===== src/rtl/ks_sub_pkg.sv =====
// Shared constants and stage payload types for the pipelined Kogge-Stone subtractor.
package ks_sub_pkg;

    localparam int WIDTH  = 16;
    localparam int LEVELS = 4;

    typedef struct packed {
        logic [WIDTH-1:0] p;
        logic [WIDTH-1:0] g;
    } pg_vec_t;

    typedef struct packed {
        pg_vec_t pg;
        logic    cin;
        logic    a_msb;
        logic    b_msb;
        logic    sat;
    } s1_t;

    // p0 keeps the bitwise propagate so the sum can be formed after the prefix tree.
    typedef struct packed {
        pg_vec_t          pg;
        logic [WIDTH-1:0] p0;
        logic             cin;
        logic             a_msb;
        logic             b_msb;
        logic             sat;
    } s2_t;

    typedef struct packed {
        logic [WIDTH-1:0] d;
        logic             bout;
        logic             ovf;
        logic             zero;
    } s3_t;

    function automatic logic [WIDTH-1:0] sat_value(input logic a_msb);
        return a_msb ? {1'b1, {(WIDTH-1){1'b0}}} : {1'b0, {(WIDTH-1){1'b1}}};
    endfunction

endpackage


===== src/rtl/ks_subtractor_pipe_if.sv =====
// Operand/result bus of ks_subtractor_pipe; in_sat exists only when KS_SUB_SAT_EN is defined.
interface ks_subtractor_pipe_if;
    import ks_sub_pkg::*;

    logic             in_valid;
    logic             in_ready;
    logic [WIDTH-1:0] in_a;
    logic [WIDTH-1:0] in_b;
    logic             in_bin;
`ifdef KS_SUB_SAT_EN
    logic             in_sat;
`endif
    logic             out_valid;
    logic             out_ready;
    logic [WIDTH-1:0] out_d;
    logic             out_bout;
    logic             out_ovf;
    logic             out_zero;

    modport master (
        output in_valid, in_a, in_b, in_bin,
`ifdef KS_SUB_SAT_EN
        output in_sat,
`endif
        output out_ready,
        input  in_ready, out_valid, out_d, out_bout, out_ovf, out_zero
    );

    modport slave (
        input  in_valid, in_a, in_b, in_bin,
`ifdef KS_SUB_SAT_EN
        input  in_sat,
`endif
        input  out_ready,
        output in_ready, out_valid, out_d, out_bout, out_ovf, out_zero
    );

endinterface


===== src/rtl/ks_prefix_level.sv =====
// One combinational Kogge-Stone prefix level combining each bit with the bit DIST below it.
module ks_prefix_level
    import ks_sub_pkg::*;
#(
    parameter int DIST = 1
) (
    input  pg_vec_t pg_i,
    output pg_vec_t pg_o
);

    for (genvar i = 0; i < WIDTH; i++) begin : g_bit
        if (i < DIST) begin : g_pass
            assign pg_o.g[i] = pg_i.g[i];
            assign pg_o.p[i] = pg_i.p[i];
        end else begin : g_merge
            assign pg_o.g[i] = pg_i.g[i] | (pg_i.p[i] & pg_i.g[i-DIST]);
            assign pg_o.p[i] = pg_i.p[i] & pg_i.p[i-DIST];
        end
    end

endmodule


===== src/rtl/ks_subtractor_pipe.sv =====
// Three-stage Kogge-Stone subtractor D = A - B - bin with borrow, overflow and zero flags.
// Optional saturation on signed overflow is enabled by defining KS_SUB_SAT_EN.
module ks_subtractor_pipe
    import ks_sub_pkg::*;
(
    input  logic                 clk,
    input  logic                 rst,
    ks_subtractor_pipe_if.slave  bus
);

    // Handshake: a transfer happens on a rising edge where valid & ready are both high.
    // Stage k advances when it is empty or the stage after it advances (adv chain ends
    // at out_ready); in_ready is the head of that chain, so there is no skid storage and
    // a stalled stage keeps its payload and valid bit unchanged.
    logic    v1_q, v1_d, v2_q, v2_d, v3_q, v3_d;
    s1_t     s1_q, s1_d;
    s2_t     s2_q, s2_d;
    s3_t     s3_q, s3_d;
    logic    adv1, adv2, adv3;
    logic    in_fire;
    logic    in_sat_w;

    pg_vec_t lvl1, lvl2, lvl3, lvl4;

    logic [WIDTH-1:0] b_not;
    logic [WIDTH-1:0] carry;
    logic [WIDTH-1:0] diff;
    logic [WIDTH-1:0] result;
    logic             cout;
    logic             ovf;

`ifdef KS_SUB_SAT_EN
    assign in_sat_w = bus.in_sat;
`else
    assign in_sat_w = 1'b0;
`endif

    always_comb begin
        adv3 = ~v3_q | bus.out_ready;
        adv2 = ~v2_q | adv3;
        adv1 = ~v1_q | adv2;
    end

    assign bus.in_ready = adv1 & ~rst;
    assign in_fire      = bus.in_valid & bus.in_ready;

    // Stage 1: subtract as A + ~B + ~bin, so the carry-in is the inverted borrow-in.
    always_comb begin
        b_not = ~bus.in_b;
        v1_d  = adv1 ? in_fire : v1_q;
        s1_d  = s1_q;
        if (in_fire) begin
            s1_d.pg.p  = bus.in_a ^ b_not;
            s1_d.pg.g  = bus.in_a & b_not;
            s1_d.cin   = ~bus.in_bin;
            s1_d.a_msb = bus.in_a[WIDTH-1];
            s1_d.b_msb = bus.in_b[WIDTH-1];
            s1_d.sat   = in_sat_w;
        end
    end

    ks_prefix_level #(.DIST(1)) u_lvl1 (.pg_i(s1_q.pg), .pg_o(lvl1));
    ks_prefix_level #(.DIST(2)) u_lvl2 (.pg_i(lvl1),    .pg_o(lvl2));

    always_comb begin
        v2_d = adv2 ? v1_q : v2_q;
        s2_d = s2_q;
        if (adv2 && v1_q) begin
            s2_d.pg    = lvl2;
            s2_d.p0    = s1_q.pg.p;
            s2_d.cin   = s1_q.cin;
            s2_d.a_msb = s1_q.a_msb;
            s2_d.b_msb = s1_q.b_msb;
            s2_d.sat   = s1_q.sat;
        end
    end

    ks_prefix_level #(.DIST(4))             u_lvl3 (.pg_i(s2_q.pg), .pg_o(lvl3));
    ks_prefix_level #(.DIST(1 << (LEVELS-1))) u_lvl4 (.pg_i(lvl3),    .pg_o(lvl4));

    // lvl4 holds group (G,P) over [i:0]; the carry into bit i comes from group i-1.
    always_comb begin
        carry  = {lvl4.g[WIDTH-2:0] | (lvl4.p[WIDTH-2:0] & {(WIDTH-1){s2_q.cin}}), s2_q.cin};
        cout   = lvl4.g[WIDTH-1] | (lvl4.p[WIDTH-1] & s2_q.cin);
        diff   = s2_q.p0 ^ carry;
        ovf    = (s2_q.a_msb != s2_q.b_msb) & (diff[WIDTH-1] != s2_q.a_msb);
        result = (s2_q.sat & ovf) ? sat_value(s2_q.a_msb) : diff;
        v3_d   = adv3 ? v2_q : v3_q;
        s3_d   = s3_q;
        if (adv3 && v2_q) begin
            s3_d.d    = result;
            s3_d.bout = ~cout;
            s3_d.ovf  = ovf;
            s3_d.zero = (result == '0);
        end
    end

    always_ff @(posedge clk) begin
        if (rst) begin
            v1_q <= 1'b0;
            v2_q <= 1'b0;
            v3_q <= 1'b0;
            s1_q <= '0;
            s2_q <= '0;
            s3_q <= '0;
        end else begin
            v1_q <= v1_d;
            v2_q <= v2_d;
            v3_q <= v3_d;
            s1_q <= s1_d;
            s2_q <= s2_d;
            s3_q <= s3_d;
        end
    end

    assign bus.out_valid = v3_q;
    assign bus.out_d     = s3_q.d;
    assign bus.out_bout  = s3_q.bout;
    assign bus.out_ovf   = s3_q.ovf;
    assign bus.out_zero  = s3_q.zero;

endmodule


===== src/flat_wrapper.sv =====
// flat-port wrapper written by rule: the top's interface ports become plain ports
module ks_subtractor_pipe_flat import ks_sub_pkg::*;
  (clk, rst, bus_in_valid, bus_in_a, bus_in_b, bus_in_bin, bus_out_ready, bus_in_ready, bus_out_valid, bus_out_d, bus_out_bout, bus_out_ovf, bus_out_zero);
  ks_subtractor_pipe_if bus_i ();
  input  logic clk;
  input  logic rst;
  input wire logic [$bits(bus_i.in_valid)-1:0] bus_in_valid;
  input wire logic [$bits(bus_i.in_a)-1:0] bus_in_a;
  input wire logic [$bits(bus_i.in_b)-1:0] bus_in_b;
  input wire logic [$bits(bus_i.in_bin)-1:0] bus_in_bin;
  input wire logic [$bits(bus_i.out_ready)-1:0] bus_out_ready;
  output wire logic [$bits(bus_i.in_ready)-1:0] bus_in_ready;
  output wire logic [$bits(bus_i.out_valid)-1:0] bus_out_valid;
  output wire logic [$bits(bus_i.out_d)-1:0] bus_out_d;
  output wire logic [$bits(bus_i.out_bout)-1:0] bus_out_bout;
  output wire logic [$bits(bus_i.out_ovf)-1:0] bus_out_ovf;
  output wire logic [$bits(bus_i.out_zero)-1:0] bus_out_zero;
  assign bus_i.in_valid = bus_in_valid;
  assign bus_i.in_a = bus_in_a;
  assign bus_i.in_b = bus_in_b;
  assign bus_i.in_bin = bus_in_bin;
  assign bus_i.out_ready = bus_out_ready;
  assign bus_in_ready = bus_i.in_ready;
  assign bus_out_valid = bus_i.out_valid;
  assign bus_out_d = bus_i.out_d;
  assign bus_out_bout = bus_i.out_bout;
  assign bus_out_ovf = bus_i.out_ovf;
  assign bus_out_zero = bus_i.out_zero;
  ks_subtractor_pipe u_core (.clk(clk), .rst(rst), .bus(bus_i));
endmodule

===== config.mk =====
export PLATFORM = ihp-sg13g2
export DESIGN_NAME = ks_subtractor_pipe_flat
export DESIGN_NICKNAME = d
export VERILOG_FILES = /design/src/rtl/ks_sub_pkg.sv /design/src/rtl/ks_subtractor_pipe_if.sv /design/src/rtl/ks_prefix_level.sv /design/src/rtl/ks_subtractor_pipe.sv /design/src/flat_wrapper.sv
export SDC_FILE = /design/constraint.sdc
export NUM_CORES = 1
export LEC_CHECK = 0
export ABC_AREA = 1
export ABC_CLOCK_PERIOD_IN_PS = 2500
export BUFFER_PORTS_ARGS = -buffer_cell sg13g2_buf_2
export CORE_ASPECT_RATIO = 1.2
export CORE_MARGIN = 22
export CORE_UTILIZATION = 45
export DETAILED_ROUTE_END_ITERATION = 10
export PLACE_DENSITY_LB_ADDON = 0.1
export SYNTH_ARGS = -nofsm -noshare
export SYNTH_HDL_FRONTEND = slang
export SYNTH_SLANG_ARGS = --single-unit

===== constraint.sdc =====
create_clock -name clk -period 2.5 [get_ports clk]
set_input_delay 0 -clock clk [delete_from_list [all_inputs] [get_ports clk]]
set_output_delay 0 -clock clk [all_outputs]
set_load 0.02 [all_outputs]

===== ihp-sg13g2_excerpts/config.mk =====
# From ihp-sg13g2/config.mk (excerpt)
# The design's config.mk overrides what is set with ?=.
export DONT_USE_CELLS += \
sg13g2_lgcp_1 \
sg13g2_sighold \
sg13g2_slgcp_1 \
sg13g2_dfrbp_2
export IO_PLACER_V ?= Metal2
export IO_PLACER_H ?= Metal3
export CORE_MARGIN ?= 17.5
export PLACE_DENSITY ?= 0.65
export MIN_ROUTING_LAYER    ?= Metal2
export MAX_ROUTING_LAYER    ?= Metal5

===== ihp-sg13g2_excerpts/tech.lef =====
# From ihp-sg13g2/lef/sg13g2_tech.lef (excerpt)
LAYER Metal1
  TYPE ROUTING ;
  DIRECTION HORIZONTAL ;
  PITCH 0.42 ;
  WIDTH 0.16 ;
END Metal1
LAYER Metal2
  TYPE ROUTING ;
  DIRECTION VERTICAL ;
  PITCH 0.48 ;
  WIDTH 0.20 ;
END Metal2
LAYER Metal3
  TYPE ROUTING ;
  DIRECTION HORIZONTAL ;
  PITCH 0.42 ;
  WIDTH 0.20 ;
END Metal3
LAYER Metal4
  TYPE ROUTING ;
  DIRECTION VERTICAL ;
  PITCH 0.48 ;
  WIDTH 0.20 ;
END Metal4
LAYER Metal5
  TYPE ROUTING ;
  DIRECTION HORIZONTAL ;
  PITCH 0.42 ;
  WIDTH 0.20 ;
END Metal5
# From ihp-sg13g2/lef/sg13g2_stdcell.lef (excerpt)
SITE CoreSite
  CLASS CORE ;
  SIZE 0.48 BY 3.78 ;
END CoreSite

===== ihp-sg13g2_excerpts/setRC.tcl =====
# From ihp-sg13g2/setRC.tcl (excerpt)
# Resistance in kohm and capacitance in pF, per um of wire. Final timing uses extracted values instead.
set_layer_rc -layer Metal2 -resistance 2.53519E-03 -capacitance 1.69121E-04
set_layer_rc -layer Metal3 -resistance 1.54329E-03 -capacitance 1.82832E-04
set_layer_rc -layer Metal4 -resistance 6.31424E-04 -capacitance 1.66454E-04
set_layer_rc -layer Metal5 -resistance 6.84051E-04 -capacitance 8.57431E-05
set_wire_rc -signal -resistance 2.07259E-03 -capacitance 1.73072E-04
set_wire_rc -clock -resistance 2.48603E-03 -capacitance 1.44812E-04

===== ihp-sg13g2_excerpts/cells.lib =====
/* Excerpt of the cell library that the flow read, with its values unchanged. Cells: for some kinds
   of gate, the type with the most instances after synthesis of the first run. It also covers part
   of the worst setup path after synthesis of the first run. Some of that path's arcs have their
   delay table, in full. The other tables are samples, cut to their first index points. Other cells,
   attributes and tables are omitted. */
/* ihp-sg13g2/lib/sg13g2_stdcell_typ_1p20V_25C.lib */
library (sg13g2_stdcell_typ_1p20V_25C) {
  delay_model : table_lookup;
  capacitive_load_unit (1,pf);
  leakage_power_unit : "1pW";
  time_unit : "1ns";
  voltage_unit : "1V";
  nom_temperature : 25;
  nom_voltage : 1.2;
  operating_conditions (sg13g2_stdcell_typ_1p20V_25C) {
    process : 1;
    temperature : 25;
    voltage : 1.2;
  }
  lu_table_template (TIMING_DELAY_7x7ds1) {
    variable_1 : input_net_transition;
    variable_2 : total_output_net_capacitance;
  }
  power_lut_template (passive_POWER_7x1ds1) {
    variable_1 : input_transition_time;
  }
  cell (sg13g2_a21oi_1) {
    area : 9.072;
    cell_leakage_power : 114.477;
    pin (Y) {
      direction : "output";
      function : "!((A1*A2)+B1)";
      max_capacitance : 0.3;
    }
    pin (A1) {
      direction : "input";
      capacitance : 0.00301392;
      rise_capacitance : 0.00298592;
      fall_capacitance : 0.00304192;
    }
    pin (A2) {
      direction : "input";
      capacitance : 0.00304949;
      rise_capacitance : 0.00309582;
      fall_capacitance : 0.00300316;
    }
    pin (B1) {
      direction : "input";
      capacitance : 0.00287829;
      rise_capacitance : 0.0029488;
      fall_capacitance : 0.00280779;
    }
  }
  cell (sg13g2_dfrbpq_1) {
    area : 48.9888;
    cell_leakage_power : 510.516;
    pin (Q) {
      direction : "output";
      function : "IQ";
      max_capacitance : 0.3;
    }
    pin (CLK) {
      direction : "input";
      capacitance : 0.00276968;
      rise_capacitance : 0.00296935;
      fall_capacitance : 0.00253673;
      internal_power () {
        rise_power (passive_POWER_7x1ds1) {
          index_1 ("0.0186, 0.0966, 0.174");
          values ( \
            "0.0110468, 0.0106605, 0.0106869" \
          );
        }
      }
    }
    pin (D) {
      direction : "input";
      capacitance : 0.00141962;
      rise_capacitance : 0.00140953;
      fall_capacitance : 0.00142972;
    }
    pin (RESET_B) {
      direction : "input";
      capacitance : 0.00508666;
      rise_capacitance : 0.00509659;
      fall_capacitance : 0.00507838;
    }
    ff (IQ,IQN) {
      clear : "RESET_B'";
      clocked_on : "CLK";
      next_state : "D";
    }
  }
  cell (sg13g2_inv_1) {
    area : 5.4432;
    cell_leakage_power : 63.0032;
    pin (Y) {
      direction : "output";
      function : "!(A)";
      max_capacitance : 0.3;
    }
    pin (A) {
      direction : "input";
      capacitance : 0.00286745;
      rise_capacitance : 0.0029192;
      fall_capacitance : 0.00281571;
    }
  }
  cell (sg13g2_nand2_2) {
    area : 10.8864;
    pin (Y) {
      direction : "output";
      function : "!(A*B)";
      max_capacitance : 0.6;
      timing () {
        related_pin : "B";
        timing_sense : negative_unate;
        timing_type : combinational;
        cell_fall (TIMING_DELAY_7x7ds1) {
          index_1 ("0.0186, 0.0966, 0.174, 0.3294, 0.6408, 1.263, 2.5074");
          index_2 ("0.001, 0.0468, 0.078, 0.1296, 0.216, 0.36, 0.6");
          values ( \
            "0.0335398, 0.133185, 0.199677, 0.309473, 0.493418, 0.799786, 1.31017", \
            "0.0573555, 0.170153, 0.237361, 0.347459, 0.53152, 0.838136, 1.34871", \
            "0.0707263, 0.201703, 0.271956, 0.383336, 0.567648, 0.874229, 1.38559", \
            "0.0874377, 0.253501, 0.332187, 0.450887, 0.638709, 0.946017, 1.45676", \
            "0.109149, 0.33448, 0.431088, 0.567201, 0.771483, 1.08904, 1.60204", \
            "0.141235, 0.454795, 0.580609, 0.752435, 0.993675, 1.34648, 1.8855", \
            "0.190172, 0.620193, 0.797667, 1.02807, 1.33693, 1.76615, 2.37824" \
          );
        }
      }
    }
    pin (A) {
      direction : "input";
      capacitance : 0.00559162;
      rise_capacitance : 0.00568422;
      fall_capacitance : 0.00549903;
    }
    pin (B) {
      direction : "input";
      capacitance : 0.00571313;
      rise_capacitance : 0.00595231;
      fall_capacitance : 0.00547395;
    }
  }
  cell (sg13g2_nor2_2) {
    area : 10.8864;
    pin (Y) {
      direction : "output";
      function : "!(A+B)";
      max_capacitance : 0.3;
      timing () {
        related_pin : "A";
        timing_sense : negative_unate;
        timing_type : combinational;
        cell_rise (TIMING_DELAY_7x7ds1) {
          index_1 ("0.0186, 0.0966, 0.174, 0.3294, 0.6408, 1.263, 2.5074");
          index_2 ("0.001, 0.0234, 0.039, 0.0648, 0.108, 0.18, 0.3");
          values ( \
            "0.0393946, 0.106203, 0.15156, 0.226241, 0.351065, 0.55913, 0.905332", \
            "0.0627281, 0.136898, 0.183051, 0.258155, 0.383367, 0.591488, 0.938075", \
            "0.0745904, 0.16073, 0.209575, 0.286174, 0.411712, 0.620061, 0.966714", \
            "0.0886413, 0.198483, 0.254663, 0.338018, 0.468399, 0.678387, 1.02547", \
            "0.103554, 0.253653, 0.325128, 0.424193, 0.570256, 0.792368, 1.14477", \
            "0.12346, 0.326083, 0.422011, 0.551189, 0.728166, 0.984079, 1.36435", \
            "0.151259, 0.4223, 0.551574, 0.725507, 0.961217, 1.27751, 1.72753" \
          );
        }
      }
    }
    pin (A) {
      direction : "input";
      capacitance : 0.00580332;
      rise_capacitance : 0.0057576;
      fall_capacitance : 0.00584904;
    }
    pin (B) {
      direction : "input";
      capacitance : 0.00560432;
      rise_capacitance : 0.00575112;
      fall_capacitance : 0.00545751;
    }
  }
}

== The excerpt's cells in the synthesized netlist of the first run ==
Instances and area
  a21oi_1: number 125, area of all instances 1134.0 um^2
  dfrbpq_1: number 107, area of all instances 5241.8 um^2
  inv_1: number 73, area of all instances 397.4 um^2
  nand2_2: number 25, area of all instances 272.2 um^2
  nor2_2: number 2, area of all instances 21.8 um^2
  other types (23): number 266, area of all instances 2496.6 um^2
  all cells: number 598, area of all instances 9563.7 um^2

== Worst setup path after synthesis of the first run, arc by arc ==
Ideal clock, no wire load.
Start of the path
  path type: reg-to-reg
  clock arrival at the launching flip-flop: 0.0000 ns
Arcs
  dfrbpq_1: timing arc CLK->Q, edge in and out rise->rise, slew at the input 0.0000 ns, load 0.0173 pF, cell delay 0.1948 ns, output arrival 0.1948 ns
  buf_16: timing arc A->X, edge in and out rise->rise, slew at the input 0.0798 ns, load 0.0322 pF, cell delay 0.0918 ns, output arrival 0.2866 ns
  a21oi_2: timing arc A2->Y, edge in and out rise->fall, slew at the input 0.0248 ns, load 0.0082 pF, cell delay 0.0584 ns, output arrival 0.3450 ns
  o21ai_1: timing arc A2->Y, edge in and out fall->rise, slew at the input 0.0483 ns, load 0.0108 pF, cell delay 0.1397 ns, output arrival 0.4847 ns
  xnor2_1: timing arc B->Y, edge in and out rise->fall, slew at the input 0.1437 ns, load 0.0057 pF, cell delay 0.1012 ns, output arrival 0.5859 ns
  nor2_1: timing arc B->Y, edge in and out fall->rise, slew at the input 0.0578 ns, load 0.0029 pF, cell delay 0.0587 ns, output arrival 0.6446 ns
  nand4_1: timing arc A->Y, edge in and out rise->fall, slew at the input 0.0504 ns, load 0.0058 pF, cell delay 0.1072 ns, output arrival 0.7518 ns
  nor2_2: timing arc A->Y, edge in and out fall->rise, slew at the input 0.1052 ns, load 0.0060 pF, cell delay 0.0807 ns, output arrival 0.8325 ns
  nand2_2: timing arc B->Y, edge in and out rise->fall, slew at the input 0.0510 ns, load 0.0059 pF, cell delay 0.0546 ns, output arrival 0.8871 ns
  a21oi_2: timing arc A1->Y, edge in and out fall->rise, slew at the input 0.0348 ns, load 0.0014 pF, cell delay 0.0490 ns, output arrival 0.9361 ns
End of the path
  data arrival time: 0.9361 ns
  data required time: 2.3756 ns
  slack: 1.4395 ns

==> qor_table.md, run 1 <==
| Item | Value |
|---|---|
| Run status | complete, but fails checks |
| Violated checks | fanout limit |
| Wire length of the first global-routing pass | 28590 µm |
| Number of levels the H-tree was split into | 4 |
| Reg-to-Reg End | u_core.s1_q[20]$_SDFFE_PP0P_ |
| Flip-flop cell with the highest count after synthesis | sg13g2_dfrbpq_1 |
| Wire per inst | 20.65 µm |
| Port Buffer Count | 57 |
| Number of setup buffers added after CTS | 0 |
| First-pass detailed-route iteration total | 4 |
| Die width | 177.1 µm |
| Number of nets with antenna violations after detailed routing | 0 |
| Slew Limit Headroom | 91.35% |
| Number of endpoints with negative hold slack in the final report | 0 |
| Worst path max stage delay | 0.42 ns |
| Clock tree from TritonCTS | built |
| VDD IR-drop max | 4933 µV |
| Worst Setup Path Type | register to register |
| Via count of the first global-routing pass | 4746 |
| Final routed wirelength across all metal layers | 17470 µm |
| Netlist area before placement | 9564 µm² |
| Most common cell after layout, fill and taps aside | sg13g2_a21oi_1 |
| Number of buffers and inverters on the critical path | 4 |
| Number of clock sinks seen by CTS | 107 |
| Ratio of final minimum period to clock period | 75.63% |
| Yosys warning count | 1 |
| Setup slack of the worst register-to-register path | 0.61 ns |
| Crit path capture type | register |
| Clock slew seen by the registers of the worst setup and hold paths | 0.03 ns |
| Overall track demand over capacity in global routing | 6.880% |
| Top library cells by usage in the layout, fill and taps aside | sg13g2_a21oi_1 (125), sg13g2_dfrbpq_1 (107), sg13g2_tiehi (107) |
| Site row count | 42 |
| Hold EP | u_core.s1_q[2]$_SDFFE_PP0P_ |
| Via Count | 4382 |
| Most prevalent standard cell on the critical path | sg13g2_buf_1 |
| CTS buffer count | 17 |
| Antenna violations before repair | 0 |
| GR Overflow Total | 0 |
| Clock latency on the worst-skew pair | 0.30 ns |
| Max-fanout violation count | 1 |
| Fraction of final layout cells with drive strength greater than 1 | 12.77% |
| Hold path start | rst |
| Class of the tightest hold or removal check | primary input to register |
| Max clock buf depth | 2 |
| Worst Clk Skew | 0.002061 ns |
| Via-per-instance ratio | 5.180 |
| Tap cell count | 0 |
| Post-synthesis instance total | 598 |
| Power after layout | 4.196 mW |
| Die Area | 36070 µm² |
| Final cell utilization of the core | 58.78% |
| Required time of the critical path | 2.67 ns |
| Data arrival time at the worst-slack endpoint | 2.06 ns |
| Diode count | 0 |
| Kind of start point of the critical path | register |
| Cell type of the slowest stage on the worst timing path | sg13g2_dlygate4sd3_1 |
| Highest attainable clock frequency | 528.9 MHz |
| Leak | 609.6 nW |
| Highest fanout seen on the critical path | 7 |
| Min cycle time layout | 1.891 ns |
| Cells after DPL | 775 |
| Root buf cell | sg13g2_buf_8 |
| Setup TNS | 0 ns |
| Routability Congestion | 0.5284 |
| P per Cell Area | 338.2 nW/µm² |
| Syn_area_per_cell | 15.99 µm² |
| Final setup violation count | 0 |
| RSZ-0062 raised after global routing | false |
| Boundary pin count | 58 |
| WHS Path Cells | 3 |
| Placed wire-length estimate after detailed placement | 13740 µm |
| Area growth syn-to-layout | 29.73% |
| Initial Utilization | 45.31% |
| Reg2Reg Launch Point | u_core.v2_q$_SDFFE_PP0P_ |
| Max-cap viol count | 0 |
| Flops & latches, synth | 107 |
| Starting DRT DRC Count | 172 |
| Smallest hold slack | 0.02226 ns |
| Vertical die dimension | 203.7 µm |
| Number of pins exceeding their max-slew limit in the final report | 0 |
| Drc violations | 0 |
| Synth cell types | 28 |
| Crit-path leading delay family | buffers and inverters |
| Critical path cell sequence | nand3_1 -> nor2_1 -> nor2_2 -> nand2_1 -> buf_1 -> buf_1 -> buf_1 -> a21oi_1 -> dlygate4sd3_1 -> o21ai_1 -> a21oi_1 |
| Area of the core | 21110 µm² |
| Count of cells along the worst register-to-register path | 11 |
| Sequential cell area fraction in the yosys report | 54.81% |
| Final #Nets | 880 |
| Fin cells | 846 |
| Largest net degree at the start of global routing | 17 |
| Slew at the pin closest to its max-slew limit | 0.2170 ns |
-- cell usage after synthesis, drive strengths merged, types with 7 or more instances --
cell | n | area [µm²]
xnor2 | 11 | 159.7
nor2 | 29 | 217.7
nand2b | 9 | 87.09
o21ai | 71 | 644.1
nand3 | 7 | 63.50
nor3 | 18 | 163.3
nand2 | 83 | 693.1
dfrbpq | 107 | 5242
a21oi | 127 | 1163
inv | 76 | 426.4
buf | 33 | 361.1
xor2 | 7 | 101.6
a21o | 12 | 152.4
-- cell type report --
| class | instances | area (µm²) |
|---|---|---|
| clock buffers | 17 | 749.3 |
| clock inverters | 5 | 27.22 |
| fillers | 1165 | 8702 |
| inverters | 76 | 426.4 |
| multi-input cells | 381 | 3527 |
| flip-flops and latches | 107 | 5242 |
| tie cells | 107 | 776.6 |
| repair buffers | 153 | 1658 |
-- worst min-delay path: stages --
cell and delay [ns]:
sg13g2_buf_2 0.06, sg13g2_buf_1 0.16, sg13g2_a21oi_1 0.06
-- cell families after synthesis --
group,synth area share (%)
compound gates,20.79
simple gates,13.36
buf+inv,8.234
flops,54.81
xor+xnor,2.732
other cells,0.07589
-- routing by layer --
| layer | vias up | GRT usage, % | routed length (µm) |
|---|---|---|---|
| Metal5 | - | 0 | 23 |
| Metal4 | 3 | 0 | 297 |
| Metal3 | 65 | 11.42 | 8076 |
| Metal2 | 1868 | 16.65 | 9076 |
| Metal1 | 2446 | - | - |
-- flip-flops by register name (all words and copies together), names as in the netlist --
| signal | count |
|---|---|
| u_core.v2_q | 1 |
| u_core.carry | 1 |
| u_core.bus.out_ovf | 1 |
| u_core.bus.out_bout | 1 |
| u_core.s1_q | 35 |
| u_core.s2_q | 49 |
| u_core.bus.out_d | 16 |
| u_core.bus.out_zero | 1 |
| u_core.v1_q | 1 |
| u_core.bus.out_valid | 1 |
-- through the flow --
step,area (µm²),worst slack (ns)
finish,12410,0.6093
global route,12410,0.4716
CTS,12410,0.6603
detailed placement,10830,1.019
global placement,10830,1.073
floorplan,10330,1.440
-- power by group --
group          total, mW  internal (mW)  switching (mW)
registers           2.45           2.42          0.0388
clock network       1.45          0.963           0.486
logic              0.292          0.132           0.160
total               4.20           3.51           0.685
-- worst max path at each step --
stage,startpoint,end,slack [ns],cells after the start
2_1_floorplan,u_core.carry[0]$_SDFFE_PP0P_,u_core.bus.out_zero$_SDFFE_PP0P_,1.44,9
3_3_place_gp,u_core.bus.out_valid$_SDFFE_PP0P_,u_core.s1_q[20]$_SDFFE_PP0P_,1.07,10
3_5_place_dp,u_core.v2_q$_SDFFE_PP0P_,u_core.s1_q[22]$_SDFFE_PP0P_,1.02,10
4_1_cts,u_core.v2_q$_SDFFE_PP0P_,u_core.s1_q[22]$_SDFFE_PP0P_,0.66,11
5_1_grt,u_core.v2_q$_SDFFE_PP0P_,u_core.s1_q[20]$_SDFFE_PP0P_,0.47,11
6_report,u_core.v2_q$_SDFFE_PP0P_,u_core.s1_q[20]$_SDFFE_PP0P_,0.61,11
-- what timing repair did --
| item | 4_1_cts | 5_1_grt |
|---|---|---|
| endpoints found under the hold margin | 37 | 0 |
| hold buffers | 49 | 0 |
| gates resized for setup | 0 | 0 |
| setup endpoints to repair | 0 | 0 |
Note: power is estimated with default switching activity, not from simulation.
==> inputs of run 2 (changes only) <==
ABC_CLOCK_PERIOD_IN_PS = 1900   (was 2500)
clock period = 1.9 ns   (was 2.5 ns; I/O delays follow)
==> run 2 against run 1 <==
Net effect: the run still ends with fanout limit unresolved; largest power group unchanged; critical endpoint is now u_core.s1_q[23]$_SDFFE_PP0P_; critical path depth down 1; routed wire length fell by 0.37%; die area unchanged; total power grew 32%; global-route usage hardly changed.
==> qor_table.md, run 2 (synthesis results as in run 1) <==
| Item | Value |
|---|---|
| Run status | complete, but fails checks |
| Violated checks | fanout limit |
| First-pass detailed-route iteration total | 4 |
| Wire per inst | 20.58 µm |
| Die width | 177.1 µm |
| Final setup violation count | 0 |
| Cell area after placement | 10830 µm² |
| Post-cts gate resize count | 0 |
| Max-fanout violation count | 1 |
| Boundary pin count | 58 |
| Leak | 609.3 nW |
| Final #Nets | 880 |
| Wire length of the first global-routing pass | 28690 µm |
| Number of nets with antenna violations after detailed routing | 0 |
| Final cell utilization of the core | 58.79% |
| Number of clock sinks seen by CTS | 107 |
| Flip-flop count of the largest register, all copies and words added | 49 |
| Ratio of final minimum period to clock period | 89.46% |
| P per Cell Area | 445.2 nW/µm² |
| Tap cell count | 0 |
| Largest reg by FF count | u_core.s2_q |
| Starting DRT DRC Count | 151 |
| RSZ-0062 raised after global routing | false |
| Drc violations | 0 |
| Max-cap viol count | 0 |
| Port Buffer Count | 57 |
| Slew Limit Headroom | 91.13% |
| Kind of start point of the critical path | register |
| Area of the core | 21110 µm² |
| Slew at the pin closest to its max-slew limit | 0.2225 ns |
| VDD IR-drop max | 8053 µV |
| Number of levels the H-tree was split into | 4 |
| Routability Congestion | 0.5337 |
| Post-route cell area | 12410 µm² |
| Via-per-instance ratio | 5.155 |
| CTS buffer count | 17 |
| Fin cells | 846 |
| Crit path capture type | register |
| Final worst slack | 0.2002 ns |
| Hold EP | u_core.s1_q[10]$_SDFFE_PP0P_ |
| Cts-stage hold buffer count | 49 |
| Setup TNS | 0 ns |
| Clock slew seen by the registers of the worst setup and hold paths | 0.03 ns |
| Number of pins exceeding their max-slew limit in the final report | 0 |
| Initial Utilization | 45.31% |
| Fraction of final layout cells with drive strength greater than 1 | 13.00% |
| Class of the tightest hold or removal check | primary input to register |
| Setup slack of the worst register-to-register path | 0.20 ns |
| Antenna violations before repair | 0 |
| Die Area | 36070 µm² |
| Vertical die dimension | 203.7 µm |
| Highest attainable clock frequency | 588.3 MHz |
| Diode count | 0 |
| Placed wire-length estimate after detailed placement | 13440 µm |
| Final routed wirelength across all metal layers | 17410 µm |
| Count of cells along the worst register-to-register path | 10 |
| Via count of the first global-routing pass | 4709 |
| Site row count | 42 |
| Required time of the critical path | 2.07 ns |
| Overall track demand over capacity in global routing | 6.834% |
| WHS Path Cells | 3 |
| Reg2Reg Launch Point | u_core.bus.out_valid$_SDFFE_PP0P_ |
| Reg-to-Reg End | u_core.s1_q[23]$_SDFFE_PP0P_ |
| Most common cell after layout, fill and taps aside | sg13g2_a21oi_1 |
| Worst Setup Path Type | register to register |
| Highest fanout seen on the critical path | 8 |
| Clock tree from TritonCTS | built |
| Min cycle time layout | 1.700 ns |
| Via Count | 4361 |
| Top library cells by usage in the layout, fill and taps aside | sg13g2_a21oi_1 (125), sg13g2_dfrbpq_1 (107), sg13g2_tiehi (107) |
| Cells after DPL | 775 |
| Power after layout | 5.525 mW |
| Clock latency on the worst-skew pair | 0.30 ns |
| Root buf cell | sg13g2_buf_8 |
| GR Overflow Total | 0 |
| Data arrival time at the worst-slack endpoint | 1.87 ns |
| Number of endpoints with negative hold slack in the final report | 0 |
| Setup slack after placement | 0.5471 ns |
| Largest net degree at the start of global routing | 17 |
| Number of setup buffers added after CTS | 0 |
| Area growth syn-to-layout | 29.77% |
| Smallest hold slack | 0.02623 ns |
| Max clock buf depth | 2 |
| Worst Clk Skew | 0.003677 ns |
| Hold path start | bus_in_valid |
## run 2: changes by cell type in the layout (fill, tap and decap cells not counted)
| cell | delta |
|---|---|
| sg13g2_buf_1 | -2 |
| sg13g2_buf_2 | +2 |
## run 2: how the worst max path moves through the flow
stage	cells past startpoint	start	slack, ns	endpoint
final	10	u_core.bus.out_valid$_SDFFE_PP0P_	0.20	u_core.s1_q[23]$_SDFFE_PP0P_
after detailed placement	9	u_core.bus.out_valid$_SDFFE_PP0P_	0.55	u_core.s1_q[20]$_SDFFE_PP0P_
after global routing	10	u_core.v2_q$_SDFFE_PP0P_	0.04	u_core.s1_q[23]$_SDFFE_PP0P_
after floorplan	9	u_core.carry[0]$_SDFFE_PP0P_	0.84	u_core.bus.out_zero$_SDFFE_PP0P_
after global placement	8	u_core.carry[0]$_SDFFE_PP0P_	0.57	u_core.bus.out_zero$_SDFFE_PP0P_
after CTS	10	u_core.v2_q$_SDFFE_PP0P_	0.18	u_core.s1_q[22]$_SDFFE_PP0P_
## run 2: per-layer routing
metal | vias to the layer above | wire (µm) | global-route usage [%]
Metal1 | 2438 | - | -
Metal2 | 1898 | 9189 | 16.27
Metal3 | 25 | 8064 | 11.54
Metal4 | 0 | 157 | 0
Metal5 | - | 0 | 0
## run 2: power breakdown
group	internal, mW	switching, mW
logic	0.175	0.209
clock network	1.27	0.644
registers	3.18	0.0504
## run 2: area by class of cell
class | instances | area, µm²
Clock inverter | 5 | 27.22
Fill cell | 1173 | 8698
Clock buffer | 17 | 749.3
Tie cell | 107 | 776.6
Timing Repair Buffer | 153 | 1662
Multi-Input combinational cell | 381 | 3527
Sequential cell | 107 | 5242
Inverter | 76 | 426.4
## run 2: worst max-delay path, stage by stage (launching register included)
cell and delay [ns]:
sg13g2_dfrbpq_1 0.19, sg13g2_nand3_1 0.13, sg13g2_nor2_1 0.13, sg13g2_nor2_2 0.06
sg13g2_nand2_1 0.14, sg13g2_buf_1 0.19, sg13g2_buf_1 0.17, sg13g2_a21oi_1 0.08
sg13g2_o21ai_1 0.06, sg13g2_dlygate4sd3_1 0.39, sg13g2_a21oi_1 0.05
==> inputs of run 3 (changes only) <==
ABC_AREA = unset   (was 1)
==> run 3 against run 2 <==
Net effect: the run still ends with fanout limit unresolved; core utilization increased by 0.48 points; maximum frequency decreased by 2.0%; clock power about the same; critical path depth down 1; largest power group unchanged; area after synthesis grew 3.7%; largest cell class unchanged.
==> qor_table.md, run 3 <==
| Item | Value |
|---|---|
| Cell area after placement | 11130 µm² |
| Post-synthesis instance total | 614 |
| RSZ-0062 raised after global routing | false |
| Top library cells by usage in the layout, fill and taps aside | sg13g2_nand2_1 (126), sg13g2_a21oi_1 (113), sg13g2_dfrbpq_1 (107), sg13g2_tiehi (107), sg13g2_buf_2 (59) |
| Vertical die dimension | 206.6 µm |
| Kind of start point of the critical path | register |
| First-pass detailed-route iteration total | 4 |
| Area growth syn-to-layout | 28.41% |
| Via Count | 4620 |
| Biggest area consumer among synthesized cells | sg13g2_dfrbpq_1 |
| Clock latency on the worst-skew pair | 0.30 ns |
| Clock tree from TritonCTS | built |
| Site row count | 42 |
| Flip-flop count of the largest register, all copies and words added | 49 |
| Number of pins exceeding their max-slew limit in the final report | 0 |
| Max-cap viol count | 0 |
| Biggest area contributors in the synthesized netlist | sg13g2_dfrbpq_1 (53%), sg13g2_a21oi_1 (10%), sg13g2_nand2_1 (9.2%) |
| Final routed wirelength across all metal layers | 17920 µm |
| Worst Setup Path Type | register to register |
| Most common cell after layout, fill and taps aside | sg13g2_nand2_1 |
| CTS buffer count | 17 |
| Ratio of final minimum period to clock period | 91.28% |
| Netlist area before placement | 9919 µm² |
| Slew at the pin closest to its max-slew limit | 0.3740 ns |
| Setup slack after placement | 0.4614 ns |
| VDD IR-drop max | 10300 µV |
| Class of the tightest hold or removal check | primary input to register |
| Filler instances | 1155 |
| Number of endpoints with negative hold slack in the final report | 0 |
| Routability Congestion | 0.5327 |
| Highest fanout seen on the critical path | 8 |
| Number of setup buffers added after CTS | 0 |
| Port Buffer Count | 57 |
| Slew Limit Headroom | 85.08% |
| Highest attainable clock frequency | 576.6 MHz |
| Tap cell count | 0 |
| Required time of the critical path | 2.07 ns |
| Number of nets with antenna violations after detailed routing | 0 |
| Antenna violations before repair | 0 |
| Initial Utilization | 46.16% |
| Via-per-instance ratio | 5.404 |
| Yosys warning count | 1 |
| Leak | 619.3 nW |
| Flops & latches, synth | 107 |
| Final cell utilization of the core | 59.27% |
| GR Overflow Total | 0 |
| Root buf cell | sg13g2_buf_8 |
| Number of levels the H-tree was split into | 4 |
| Die Area | 37100 µm² |
| Via count of the first global-routing pass | 4997 |
| Min cycle time layout | 1.734 ns |
| Area of the core | 21490 µm² |
| Data arrival time at the worst-slack endpoint | 1.91 ns |
| Placed wire-length estimate after detailed placement | 13910 µm |
| Diode count | 0 |
| Flip-flop cell with the highest count after synthesis | sg13g2_dfrbpq_1 |
| Clock slew seen by the registers of the worst setup and hold paths | 0.03 ns |
| Final setup violation count | 0 |
| Run status | complete, but fails checks |
| Starting DRT DRC Count | 155 |
| Drc violations | 0 |
| Violated checks | fanout limit |
| Final #Nets | 889 |
| Crit path capture type | register |
| Wire per inst | 20.96 µm |
| Library cell with the highest instance count after synthesis | sg13g2_nand2_1 |
| Wire length of the first global-routing pass | 29430 µm |
| Post-cts gate resize count | 0 |
| P per Cell Area | 426.0 nW/µm² |
| Sequential cell area fraction in the yosys report | 52.84% |
| Max-fanout violation count | 1 |
| Largest net degree at the start of global routing | 17 |
| Synth cell types | 32 |
| Worst Clk Skew | 0.01194 ns |
| Fraction of final layout cells with drive strength greater than 1 | 9.357% |
| Max clock buf depth | 2 |
| Final worst slack | 0.1657 ns |
| Syn_area_per_cell | 16.16 µm² |
| Post-route cell area | 12740 µm² |
| Setup TNS | 0 ns |
| Top cells by count, synth | sg13g2_nand2_1 (126), sg13g2_a21oi_1 (113), sg13g2_dfrbpq_1 (107) |
| Boundary pin count | 58 |
| Cts-stage hold buffer count | 51 |
| Power after layout | 5.425 mW |
| Die width | 179.5 µm |
| Overall track demand over capacity in global routing | 6.887% |
| Number of clock sinks seen by CTS | 107 |
| Area fraction of the dominant cell type after synthesis | 52.84% |
| Largest reg by FF count | u_core.s2_q |
## run 3: cell types whose count changed after synthesis, sizes merged, moves of 11 or more
| cell | before | now |
|---|---|---|
| o21ai | 71 | 31 |
| inv | 76 | 13 |
| buf | 33 | 45 |
| a21o | 12 | 23 |
| nand2 | 83 | 127 |
| nor3 | 18 | 6 |
| a21oi | 127 | 113 |
| and2 | 0 | 11 |
| nand3 | 7 | 28 |
## run 3: area by class of cell
cell class	instances	area [µm²]	area share [%]
tie cells	107	776.6	6.097
inverters	13	70.76	0.5556
clock buffers	17	749.3	5.883
multi-input cells	448	4155	32.62
clock inverters	5	27.22	0.2137
repair buffers	158	1716	13.48
flip-flops and latches	107	5242	41.15
## run 3: logic make-up after synthesis
kind of cell	count (synthesis)	share of synthesized area [%]
flip-flops	107	52.84
XOR/XNOR	18	2.634
buffers and inverters	58	5.195
multiplexers	3	0.5488
AO/OA/AOI/OAI	177	17.49
other	1	0.07317
AND/OR/NAND/NOR	250	21.22
## run 3: worst max-delay path, cell delays in order, from the launching register on
cell                  delay (ns)
sg13g2_dfrbpq_1             0.19
sg13g2_nand2b_1             0.07
sg13g2_nor2_1               0.09
sg13g2_a21oi_1              0.16
sg13g2_and2_1               0.17
sg13g2_buf_1                0.15
sg13g2_buf_1                0.18
sg13g2_nand3b_1             0.11
sg13g2_dlygate4sd3_1        0.41
sg13g2_a21oi_1              0.08
## run 3: worst paths after layout
path	start	to	slack (ns)	cells past startpoint
worst max-delay path	u_core.bus.out_valid$_SDFFE_PP0P_	u_core.s1_q[4]$_SDFFE_PP0P_	0.17	9
worst min-delay path	bus_in_bin	u_core.s1_q[3]$_SDFFE_PP0P_	0.26	4
worst min register to register	u_core.bus.out_d[4]$_SDFFE_PP0P_	u_core.bus.out_d[4]$_SDFFE_PP0P_	0.29	2
worst max register to register	u_core.bus.out_valid$_SDFFE_PP0P_	u_core.s1_q[4]$_SDFFE_PP0P_	0.17	9
## run 3: report_power, final
group | total, mW | internal, mW | switching, mW
Combinational | 0.336 | 0.160 | 0.176
Sequential | 3.18 | 3.14 | 0.0455
Clock | 1.91 | 1.27 | 0.639
## run 3: per-layer routing
metal	share of wire [%]	track usage, %	routed length (µm)	up-vias
Metal1	-	-	-	2551
Metal2	52	16.33	9356	2037
Metal3	47	11.68	8399	32
Metal4	0.92	0	164	0
Metal5	0	0	0	-
## run 3: per-stage QoR
stage                     hold WS, ns  cells
after floorplan               0.07282    720
after global placement         0.1910    782
after detailed placement       0.1829    782
after CTS                      0.2461    855
after global routing           0.2519    855
final                          0.2588    855
